**src/rtl/boot_rom_reader.sv**
```systemverilog
// Boot ROM burst reader: turns word-aligned burst requests into single-cycle ROM
// reads and returns the beats through a 2-entry response FIFO.
module boot_rom_reader #(
  parameter int ADDR_WIDTH = 11,
  parameter int DATA_WIDTH = 32
) (
  input  logic                  clock,
  input  logic                  reset,
  input  logic                  req_valid,
  output logic                  req_ready,
  input  logic [ADDR_WIDTH+1:0] req_addr,
  input  logic [2:0]            req_len,
  output logic                  resp_valid,
  input  logic                  resp_ready,
  output logic [DATA_WIDTH-1:0] resp_data,
  output logic                  resp_last,
  output logic                  resp_error,
  output logic                  rom_me,
  output logic                  rom_oe,
  output logic [ADDR_WIDTH-1:0] rom_address,
  input  logic [DATA_WIDTH-1:0] rom_q
);

  typedef enum logic [1:0] {
    IDLE  = 2'd0,
    BURST = 2'd1,
    ERR   = 2'd2
  } state_t;

  state_t                r_state;
  state_t                w_next_state;
  logic [ADDR_WIDTH-1:0] r_addr;
  logic [3:0]            r_beats_left;
  logic                  r_inflight;
  logic                  r_inflight_last;

  logic [DATA_WIDTH-1:0] r_fifo_data [2];
  logic                  r_fifo_last [2];
  logic                  r_fifo_err  [2];
  logic                  r_wr_ptr;
  logic                  r_rd_ptr;
  logic [1:0]            r_count;

  logic                  w_empty;
  logic                  w_pop;
  logic                  w_push;
  logic                  w_err_push;
  logic                  w_accept;
  logic                  w_aligned;
  logic [2:0]            w_occupancy;
  logic                  w_has_room;
  logic [DATA_WIDTH-1:0] w_push_data;
  logic                  w_push_last;
  logic                  w_push_err;

  assign w_empty   = (r_count == 2'd0);
  assign w_pop     = !w_empty && resp_ready;
  assign w_accept  = req_valid && req_ready;
  assign w_aligned = (req_addr[1:0] == 2'b00);

  // A beat leaving this cycle frees its slot now, which is what lets a burst
  // stream one beat per cycle through only two entries.
  assign w_occupancy = {1'b0, r_count} + {2'b00, r_inflight} - {2'b00, w_pop};
  assign w_has_room  = (w_occupancy < 3'd2);

  // Gated by reset so the request side stays closed while reset is held.
  assign req_ready = (r_state == IDLE) && !reset;

  always_comb begin
    // NOTE: every combinational output gets a default first so no path
    // through the case can leave it unassigned and infer a latch.
    w_next_state = r_state;
    rom_me       = 1'b0;
    rom_address  = '0;
    w_err_push   = 1'b0;
    unique case (r_state)
      IDLE: begin
        if (w_accept) w_next_state = w_aligned ? BURST : ERR;
      end
      BURST: begin
        if (w_has_room) begin
          rom_me      = 1'b1;
          rom_address = r_addr;
          if (r_beats_left == 4'd1) w_next_state = IDLE;
        end
      end
      ERR: begin
        if (w_has_room) begin
          w_err_push   = 1'b1;
          w_next_state = IDLE;
        end
      end
      default: w_next_state = IDLE;
    endcase
  end

  // Only one source pushes per cycle: ERR is entered from IDLE, by which time
  // the last in-flight capture of a previous burst has already landed.
  assign w_push      = r_inflight || w_err_push;
  assign w_push_data = r_inflight ? rom_q : '0;
  assign w_push_last = r_inflight ? r_inflight_last : 1'b1;
  assign w_push_err  = !r_inflight;

  // NOTE: state updates use non-blocking assignments so every register
  // samples pre-edge values regardless of process ordering.
  always_ff @(posedge clock or posedge reset) begin
    if (reset) begin
      r_state         <= IDLE;
      r_addr          <= '0;
      r_beats_left    <= '0;
      r_inflight      <= 1'b0;
      r_inflight_last <= 1'b0;
    end else begin
      r_state         <= w_next_state;
      r_inflight      <= rom_me;
      r_inflight_last <= rom_me && (r_beats_left == 4'd1);
      if (w_accept && w_aligned) begin
        r_addr       <= req_addr[ADDR_WIDTH+1:2];
        r_beats_left <= {1'b0, req_len} + 4'd1;
      end else if (rom_me) begin
        r_addr       <= r_addr + 1'b1;
        r_beats_left <= r_beats_left - 4'd1;
      end
    end
  end

  always_ff @(posedge clock or posedge reset) begin
    if (reset) begin
      r_wr_ptr <= 1'b0;
      r_rd_ptr <= 1'b0;
      r_count  <= 2'd0;
    end else begin
      if (w_push) r_wr_ptr <= !r_wr_ptr;
      if (w_pop)  r_rd_ptr <= !r_rd_ptr;
      unique case ({w_push, w_pop})
        2'b10:   r_count <= r_count + 2'd1;
        2'b01:   r_count <= r_count - 2'd1;
        default: r_count <= r_count;
      endcase
    end
  end

  // NOTE: FIFO storage is not reset; the pointers and count are, and the
  // outputs below are forced to zero while the FIFO is empty.
  always_ff @(posedge clock) begin
    if (w_push) begin
      r_fifo_data[r_wr_ptr] <= w_push_data;
      r_fifo_last[r_wr_ptr] <= w_push_last;
      r_fifo_err[r_wr_ptr]  <= w_push_err;
    end
  end

  assign resp_valid = !w_empty;
  assign resp_data  = w_empty ? '0 : r_fifo_data[r_rd_ptr];
  assign resp_last  = !w_empty && r_fifo_last[r_rd_ptr];
  assign resp_error = !w_empty && r_fifo_err[r_rd_ptr];
  assign rom_oe     = r_inflight;

endmodule

```
**config.mk**
```make
export PLATFORM = asap7
export DESIGN_NAME = boot_rom_reader
export DESIGN_NICKNAME = d
export VERILOG_FILES = /design/src/rtl/boot_rom_reader.sv
export SDC_FILE = /design/constraint.sdc
export NUM_CORES = 1
export LEC_CHECK = 0
export BUFFER_PORTS_ARGS = -buffer_cell BUFx2_ASAP7_75t_R
export CAP_MARGIN = 5
export CORE_UTILIZATION = 40
export CORNER = TC
export CTS_BUF_LIST = BUFx16f_ASAP7_75t_R
export DETAILED_ROUTE_END_ITERATION = 8
export GPL_ROUTABILITY_DRIVEN = 0
export GPL_TIMING_DRIVEN = 0
export MAX_ROUTING_LAYER = M5
export PLACE_DENSITY = 0.68
export SLEW_MARGIN = 20
export SYNTH_ARGS = -nofsm -noshare
export SYNTH_HDL_FRONTEND = slang
export SYNTH_SLANG_ARGS = --single-unit
```
**constraint.sdc**
```tcl
# times in ps, capacitances in fF
create_clock -name clock -period 400 [get_ports clock]
set_input_delay 120 -clock clock [delete_from_list [all_inputs] [get_ports clock]]
set_output_delay 120 -clock clock [all_outputs]
set_load 1 [all_outputs]
```
==> flow_summary.yaml, run 1 <==
cells_and_area:
  final_nets: 684
  layout_common_cells: "126 x BUFx2, 92 x INVx1, 71 x NAND2x1, 68 x DFFHQNx1, 38 x AO32x1"
  fillers: 826
  diodes: 0
  area_growth_pct: 23.4
  final_layout_size_suffix_gt1_frac: 0.353
  layout_commonest_cell: "BUFx2"
  utilization: 0.507
synth:
  async_flop_share: 0.253
  yosysWarningCount: 1
  syn_area_per_cell_um2: 0.131
  yosysUniqueCellTypes: 32
  yosys_register_bits: 91
  ys_top_cells_by_area: "DFFHQNx1 31%, DFFASRHQNx1 13%, NAND2x1 9.6%"
  yosys.area.top_type: "DFFHQNx1"
  synth_area_um2: 64.8
  synth_cells: 494
  ys_seq_area_frac: 0.441
  synth_top_area_share: 0.306
  ys.flop_type: "DFFHQNx1"
routing:
  via_per_inst: 6.83
  wl_m3_um: 694
  ant_nets: 0
  wl_per_cell_um: 1.96
  top_layer: "M5"
  first_iter_violations: 91
  vias: 4982
  wl_m4_um: 148
  drcViolationCount: 0
  firstDrtPassIters: 4
  totalWireLength_mm: 1.43
  wl_m2_um: 527
critical_path:
  slowest_stage: "OA21x2"
  worst_r2r_path_depth: 5
  cp_cell_sequence: "BUFx6f -> OA21x2 -> OA21x2 -> NAND2x2 -> BUFx6f -> NOR2x2 -> BUFx3"
  cp.arrival_ps: 274
  cp_max_fo: 6
  worstSetupEndpointType: "output pin"
  rr_startpoint: "r_addr[1]"
  regToRegEndpoint: "r_addr[8]"
  reg2reg_slack_ps: 106
  worstPathRequired_ps: 280
  start_kind: "input port"
  crit_path_max_incr_delay_ps: 34
  worstSetupPathType: "input port to output pin"
floorplanning:
  die_area_um2: 217
  rows: 46
  core_area_um2: 158
  die_w_um: 14.7
  start_util: 0.411
  pin_count: 101
  dieHeight_um: 14.7
power_and_ir_drop:
  leakagePower_nw: 64.4
  irDropWorstVdd_mv: 4.86
  pwr_density_cell_nw_per_um2: 19900
timing:
  hold_viol: 0
  final_max_slew_viol_count: 0
  maxSlewHeadroom: 0.362
  rsz0062_at_grt: "yes"
  fin_crit_ps: 394
  skew_ps: 3.73
  setup_viol: 0
  timing.fmax_mhz: 2540
  post-route-period-util: 0.986
  setup_slack_ps: 5.65
  tightest_slew_ps: 204
clocking:
  cts.sinks: 91
  path_clk_slew_ps: 11
  clockBufferDepth: 2
  numCtsBuffers: 9
  h-tree-depth: 3
  clock-root-buffer: "BUFx16f"
  clock_latency_ps: 48
  cts_tree: "built"
grt:
  grt_pass1_wl_mm: 2.28
  grt-ovfl-total: 0
  track_usage: 0.107
  grt_pass1_vias: 4696
  grt_max_degree: 25
worst_hold_path:
  hold_path.class: "register to register"
  min_to: "r_fifo_data[1][0]"
  min_from: "r_fifo_data[1][0]"
  hold_depth: 1
status:
  outcome: "completed"
placement:
  place_ws_ps: -26.6
  io_buffers: 100
  dp_hpwl_mm: 1.07
flow_run:
  drv_cap: 0
[report_power, final]
| group | internal [mW] | switching (mW) | leakage, nW |
|---|---|---|---|
| logic | 0.360 | 0.399 | 40.1 |
| clock network | 0.160 | 0.109 | 5.04 |
| registers | 0.476 | 0.0918 | 19.3 |
[metal layers]
metal	up-vias	global-route usage
M4	54	0.0308
M1	1943	-
M5	0	0.0253
M3	281	0.168
M6	0	-
M2	2704	0.177
M7	-	-
[how the worst max path moves through the flow]
stage	start	endpoint	slack, ps	cells past startpoint
2_1_floorplan	resp_ready	rom_me	39	5
3_3_place_gp	resp_ready	rom_me	-26	7
3_5_place_dp	resp_ready	rom_me	-27	7
4_1_cts	resp_ready	rom_me	-6	7
5_1_grt	r_count[0]	rom_address[0]	-1	6
6_report	resp_ready	rom_address[0]	6	7
[stage by stage]
stage / instances / power, mW / cell area, um^2 / TNS (ps) / hold WS (ps)
3_3_place_gp: 708 / 1.31 / 75.7 / -264 / 51.5
6_report: 729 / 1.59 / 80.0 / 0 / 51.6
5_1_grt: 729 / 1.66 / 80.0 / -1.06 / 53.4
3_5_place_dp: 708 / 1.32 / 75.7 / -299 / 52.2
2_1_floorplan: 516 / 1.14 / 65.8 / 0 / 50.7
4_1_cts: 727 / 1.59 / 79.5 / -24.3 / 52.3
[critical path: cells and delay by family]
| family | cells | cell delay (ps) |
|---|---|---|
| buf+inv | 3 | 61 |
| compound gates | 2 | 59 |
| simple gates | 2 | 32 |
[final cells by class]
class | instances | area [um^2] | area share
Tie cell | 23 | 1.01 | 0.0126
Timing Repair Buffer | 107 | 8.09 | 0.101
Sequential cell | 91 | 28.5 | 0.357
Clock buffer | 9 | 2.89 | 0.0361
Buffer | 35 | 2.64 | 0.0330
Multi-Input combinational cell | 274 | 29.6 | 0.371
Tap cell | 92 | 2.68 | 0.0336
Clock inverter | 7 | 0.452 | 0.00565
Inverter | 91 | 4.01 | 0.0501
[cells by family (layout without fill, tap and decap cells)]
kind of cell,count (synthesis),in the layout,share of synthesized area
compound gates,138,138,0.254
buf+inv,128,249,0.104
simple gates,125,125,0.173
flops,91,91,0.441
xor+xnor,11,11,0.0275
other cells,1,23,0.000675
[registers in the layout, summed over array words and instances (netlist names)]
signal	flops
r_fifo_last	2
r_fifo_data	64
r_wr_ptr	1
r_fifo_err	2
r_rd_ptr	1
r_count	2
r_state	2
r_beats_left	4
rom_oe	1
r_addr	11
r_inflight_last	1
[cell usage after synthesis, types with 2 or more instances]
library cell / instances
BUFx3: 4
AND2x2: 7
OAI22x1: 32
AO32x1: 38
OR5x1: 2
NOR2x1: 12
AND5x1: 2
AND3x1: 14
AND4x1: 3
OR2x2: 2
OR4x1: 6
AO21x1: 20
DFFHQNx1: 68
NAND2x1: 71
XOR2x2: 4
DFFASRHQNx1: 23
OR3x1: 5
OA21x2: 6
OA211x2: 36
XNOR2x2: 6
INVx1: 90
BUFx2: 33
[what timing repair did]
item / CTS / global route
setup buffers: 3 / 4
hold buffers: 0 / 0
pin swaps: 2 / 3
gates resized for setup: 6 / 12
endpoints found under the setup margin: 9 / 22
Power figures use the tool's default switching activity.
==> run 2, diff against run 1 <==
--- a/config.mk
+++ b/config.mk
@@ -7,14 +7,13 @@
 export LEC_CHECK = 0
 export BUFFER_PORTS_ARGS = -buffer_cell BUFx2_ASAP7_75t_R
 export CAP_MARGIN = 5
-export CORE_UTILIZATION = 40
+export CORE_UTILIZATION = 30
 export CORNER = TC
 export CTS_BUF_LIST = BUFx16f_ASAP7_75t_R
 export DETAILED_ROUTE_END_ITERATION = 8
 export GPL_ROUTABILITY_DRIVEN = 0
-export GPL_TIMING_DRIVEN = 0
 export MAX_ROUTING_LAYER = M5
-export PLACE_DENSITY = 0.68
+export PLACE_DENSITY = 0.56
 export SLEW_MARGIN = 20
 export SYNTH_ARGS = -nofsm -noshare
 export SYNTH_HDL_FRONTEND = slang
==> run 2 against run 1 <==
Compared with the run above: flip-flop and latch count unchanged; die area up 29%; largest power group unchanged; count of clock-buffer cells in the layout unchanged; global-route usage down 2.8 points.
==> flow_summary.yaml, run 2 (synthesis gave the netlist of run 1 again) <==
status:
  outcome: "completed"
floorplanning:
  dieHeight_um: 16.7
  rows: 54
  start_util: 0.304
  die_area_um2: 279
  pin_count: 101
  core_area_um2: 213
  die_w_um: 16.7
power_and_ir_drop:
  power_switching_uw: 586
  clkPwrFrac: 0.176
  power_frac_comb: 0.458
  irDropWorstVdd_mv: 6.23
  leakagePower_nw: 62.1
  fin_total_pwr_mw: 1.56
  p_int_uw: 970
  switching_share: 0.376
  pwr_density_cell_nw_per_um2: 19800
  sequentialPowerShare: 0.365
placement:
  io_buffers: 100
  dp_hpwl_um: 953
  place_area_um2: 75.0
  place_ws_ps: 16.5
clocking:
  clock_latency_ps: 48
  cts.sinks: 91
  clockBufferDepth: 2
  cts_resized: 0
  cts_setup_buffers: 0
  h-tree-depth: 3
  path_clk_slew_ps: 12
  cts_hold_buffers: 0
  cts_tree: "built"
  clock-root-buffer: "BUFx16f"
  numCtsBuffers: 9
routing:
  ant_nets: 0
  totalWireLength_mm: 1.39
  top_layer: "M5"
  wl_m3_um: 652
  first_iter_violations: 121
  wl_m2_um: 576
  firstDrtPassIters: 3
  wl_per_cell_um: 1.94
  drcViolationCount: 0
  via_per_inst: 6.66
  wl_m4_um: 108
  vias: 4778
timing:
  timing.fmax_mhz: 2550
  fin_crit_ps: 391
  maxSlewHeadroom: 0.248
  tightest_slew_ps: 241
  setup_slack_ps: 8.60
  post-route-period-util: 0.978
  skew_ps: 3.58
  hold_slack_ps: 51.9
  hold_viol: 0
  setup_viol: 0
  final_max_slew_viol_count: 0
grt:
  track_usage: 0.0789
  grt_pass1_wl_mm: 2.21
  grt-ovfl-total: 0
  grt_pass1_vias: 4543
  grt_max_degree: 69
flow_run:
  drv_cap: 0
cells_and_area:
  layout_common_cells: "100 x BUFx2, 89 x INVx1, 70 x NAND2x1, 68 x DFFHQNx1, 38 x AO32x1"
  diodes: 0
  utilization: 0.368
  top_register: "r_fifo_data"
  layout_commonest_cell: "BUFx2"
  final_cell_area_um2: 78.5
  top_regs: "r_fifo_data x64, r_addr x11, r_beats_left x4"
  largest_register_ffs: 64
  final_nets: 656
  area_growth_pct: 21.1
  final_layout_size_suffix_gt1_frac: 0.323
critical_path:
  cp_max_fo: 13
  worstSetupPathType: "register to output pin"
  worstPathRequired_ps: 280
  start_kind: "register"
  worstSetupEndpointType: "output pin"
  cp.arrival_ps: 271
worst_hold_path:
  hold_path.class: "register to register"
==> run 2: changes by cell type in the layout (fill, tap and decap cells not counted), moves of 2 or more <==
| cell | change |
|---|---|
| BUFx2 | -26 |
| BUFx3 | -3 |
| INVx1 | -3 |
| INVx5 | +2 |
| NOR2x1 | +3 |
| NOR2x2 | -3 |
==> run 2: per-layer routing <==
layer / GRT usage / vias to the layer above
M1: - / 1886
M2: 0.141 / 2608
M5: 0.0207 / 0
M6: - / 0
M4: 0.0190 / 57
M3: 0.116 / 227
M7: - / -
==> run 2: final timing paths <==
check,from,slack [ps],end,cells after the start
setup / recovery,r_count[0],9,rom_address[10],5
hold / removal,r_fifo_data[1][1],52,r_fifo_data[1][1],1
setup reg to reg,r_count[0],67,r_fifo_data[0][14],6
hold reg to reg,r_fifo_data[1][1],52,r_fifo_data[1][1],1
max in group asynchronous,reset,262,r_wr_ptr,3
min in group asynchronous,reset,113,r_addr[1],3
==> run 2: per-stage QoR <==
stage          TNS [ps]  instances
2_1_floorplan         0        516
3_3_place_gp          0        701
3_5_place_dp          0        701
4_1_cts               0        717
5_1_grt           -1.39        717
6_report              0        717
==> run 2: area by class of cell <==
type	count	area, um^2
well taps	108	3.15
repair buffers	114	8.81
fillers	1053	135
tie cells	23	1.01
clock inverters	7	0.539
multi-input cells	274	29.5
clock buffers	9	2.89
inverters	91	4.01
flip-flops and latches	91	28.5
==> run 2: power by group through the flow <==
stage          clock [mW]  combinational (mW)  sequential [mW]
3_3_place_gp            0               0.711            0.573
4_1_cts             0.278               0.721            0.568
2_1_floorplan           0               0.580            0.564
5_1_grt             0.287               0.757            0.576
6_report            0.274               0.713            0.569
3_5_place_dp            0               0.719            0.575
==> run 2: worst max-delay path, cell delays in order, from the launching register on <==
cell	delay, ps
DFFASRHQNx1	83
OA21x2	40
OA21x2	29
BUFx6f	24
AND3x1	26
BUFx2	20
==> run 3, diff against run 2 <==
--- a/config.mk
+++ b/config.mk
@@ -7,6 +7,7 @@
 export LEC_CHECK = 0
 export BUFFER_PORTS_ARGS = -buffer_cell BUFx2_ASAP7_75t_R
 export CAP_MARGIN = 5
+export CORE_ASPECT_RATIO = 1.5
 export CORE_UTILIZATION = 30
 export CORNER = TC
 export CTS_BUF_LIST = BUFx16f_ASAP7_75t_R
==> constraint.sdc (replaced) <==
# times in ps, capacitances in fF
create_clock -name clock -period 370 [get_ports clock]
set_input_delay 111 -clock clock [delete_from_list [all_inputs] [get_ports clock]]
set_output_delay 111 -clock clock [all_outputs]
set_load 1 [all_outputs]
==> run 3 against run 2 <==
Compared with the run above: hold slack gained 0.11 ps; die area grew 0.43%; via count shrank 0.98%; clock skew shrank 0.10 ps; sequential power grew 7.9%; register-to-register slack gained 2 ps; wire length shrank 0.94%; sequential share of layout area shrank 0.90 points; core utilization grew 1.1 points; worst setup slack lost 8.4 ps.
==> flow_summary.yaml, run 3 (synthesis gave the netlist of run 1 again) <==
status:
  outcome: "completed"
clocking:
  cts_tree: "built"
  cts_hold_buffers: 0
  clockBufferDepth: 2
  clock_latency_ps: 48
  cts.sinks: 91
  h-tree-depth: 3
  numCtsBuffers: 9
  path_clk_slew_ps: 12
  clock-root-buffer: "BUFx16f"
timing:
  setup_viol: 0
  post-route-period-util: 0.999
  skew_ps: 3.48
  timing.fmax_mhz: 2700
  hold_viol: 0
  tightest_slew_ps: 168
  rsz0062_at_grt: "yes"
  fin_crit_ps: 370
  maxSlewHeadroom: 0.476
  setup_slack_ps: 0.254
  final_max_slew_viol_count: 0
grt:
  grt-ovfl-total: 0
  grt_max_degree: 69
  grt_pass1_wl_mm: 2.19
  track_usage: 0.0787
  grt_pass1_vias: 4524
routing:
  vias: 4731
  wl_per_cell_um: 1.85
  via_per_inst: 6.36
  drcViolationCount: 0
  first_iter_violations: 85
  ant_nets: 0
  firstDrtPassIters: 4
  totalWireLength_mm: 1.38
cells_and_area:
  final_nets: 660
  area_growth_pct: 24.1
  layout_common_cells: "92 x BUFx2, 91 x INVx1, 69 x NAND2x1, 68 x DFFHQNx1, 38 x AO32x1"
  multi_input_area_um2: 29.6
  final_layout_size_suffix_gt1_frac: 0.325
  largest_register_ffs: 64
  fillers: 1073
  layout_commonest_cell: "BUFx2"
  diodes: 0
  seqCellArea_um2: 28.5
  top_regs: "r_fifo_data x64, r_addr x11, r_beats_left x4"
  top_register: "r_fifo_data"
floorplanning:
  rows: 66
  pin_count: 101
  start_util: 0.305
  die_area_um2: 280
  dieHeight_um: 20.0
  die_w_um: 14.0
  core_area_um2: 213
placement:
  dp_hpwl_um: 966
  io_buffers: 100
  place_ws_ps: -1.07
power_and_ir_drop:
  leakagePower_nw: 64.7
  fin_total_pwr_mw: 1.74
  pwr_density_cell_nw_per_um2: 21700
  irDropWorstVdd_mv: 5.07
worst_hold_path:
  hold_path.class: "register to register"
  hold_depth: 1
critical_path:
  worstSetupEndpointType: "output pin"
  worst_r2r_path_depth: 7
  worstPathRequired_ps: 259
  start_kind: "input port"
  worstSetupPathType: "input port to output pin"
  cp.arrival_ps: 259
  reg2reg_slack_ps: 69
  cp_max_fo: 6
flow_run:
  drv_cap: 0
run 3: cell types whose count changed in the layout (fill, tap and decap cells not counted), sizes merged:
cell | before | now
BUF | 123 | 130
INV | 98 | 94
run 3: critical path, stage by stage:
cell and delay (ps):
BUFx2 22, OA21x2 28, OA21x2 31, NAND2x2 23
NOR2x1 18, BUFx3 23
run 3: report_power, final:
group | total, mW | internal, mW | switching (mW)
logic | 0.786 | 0.373 | 0.412
registers | 0.614 | 0.514 | 0.0997
clock network | 0.343 | 0.224 | 0.119
total | 1.74 | 1.11 | 0.631
run 3: path summary, 6_finish.rpt:
path                                    start                 end
setup / recovery                   resp_ready      rom_address[0]
hold / removal             r_fifo_data[1][11]  r_fifo_data[1][11]
setup reg to reg                   r_count[0]   r_fifo_data[1][9]
hold reg to reg            r_fifo_data[1][11]  r_fifo_data[1][11]
max in group asynchronous               reset            r_wr_ptr
min in group asynchronous               reset           r_addr[3]
run 3: stage by stage:
step	setup TNS [ps]	area (um^2)	utilization	hold slack, ps	cells
after floorplan	0	65.8	-	50.7	516
after global placement	0	75.9	0.357	51.7	728
after detailed placement	-1.07	75.9	0.357	52.2	728
after CTS	0	80.1	0.377	52.3	744
after global routing	-15.4	80.4	0.378	53.1	744
final	0	80.4	0.378	52.0	744
run 3: layout make-up:
class,instances,share of cell area
Timing Repair Buffer,118,0.117
Tie cell,23,0.0125
Sequential cell,91,0.355
Multi-Input combinational cell,274,0.368
Tap cell,132,0.0479
Clock buffer,12,0.0479
Clock inverter,3,0.00199
Inverter,91,0.0498
run 3: repair_timing:
| action | 4_1_cts | 5_1_grt |
|---|---|---|
| resized for setup | 3 | 13 |
| pin swaps | 1 | 0 |
| setup buffers | 1 | 0 |
| setup endpoints to repair | 35 | 38 |
run 3: layer usage:
layer	part of all wire	up-vias	wire (um)	global-route usage
M7	0	-	0	-
M6	0	0	0	-
M5	0.036	0	49	0.0248
M4	0.082	45	113	0.0198
M3	0.49	226	674	0.121
M2	0.39	2567	540	0.129
M1	-	1893	-	-
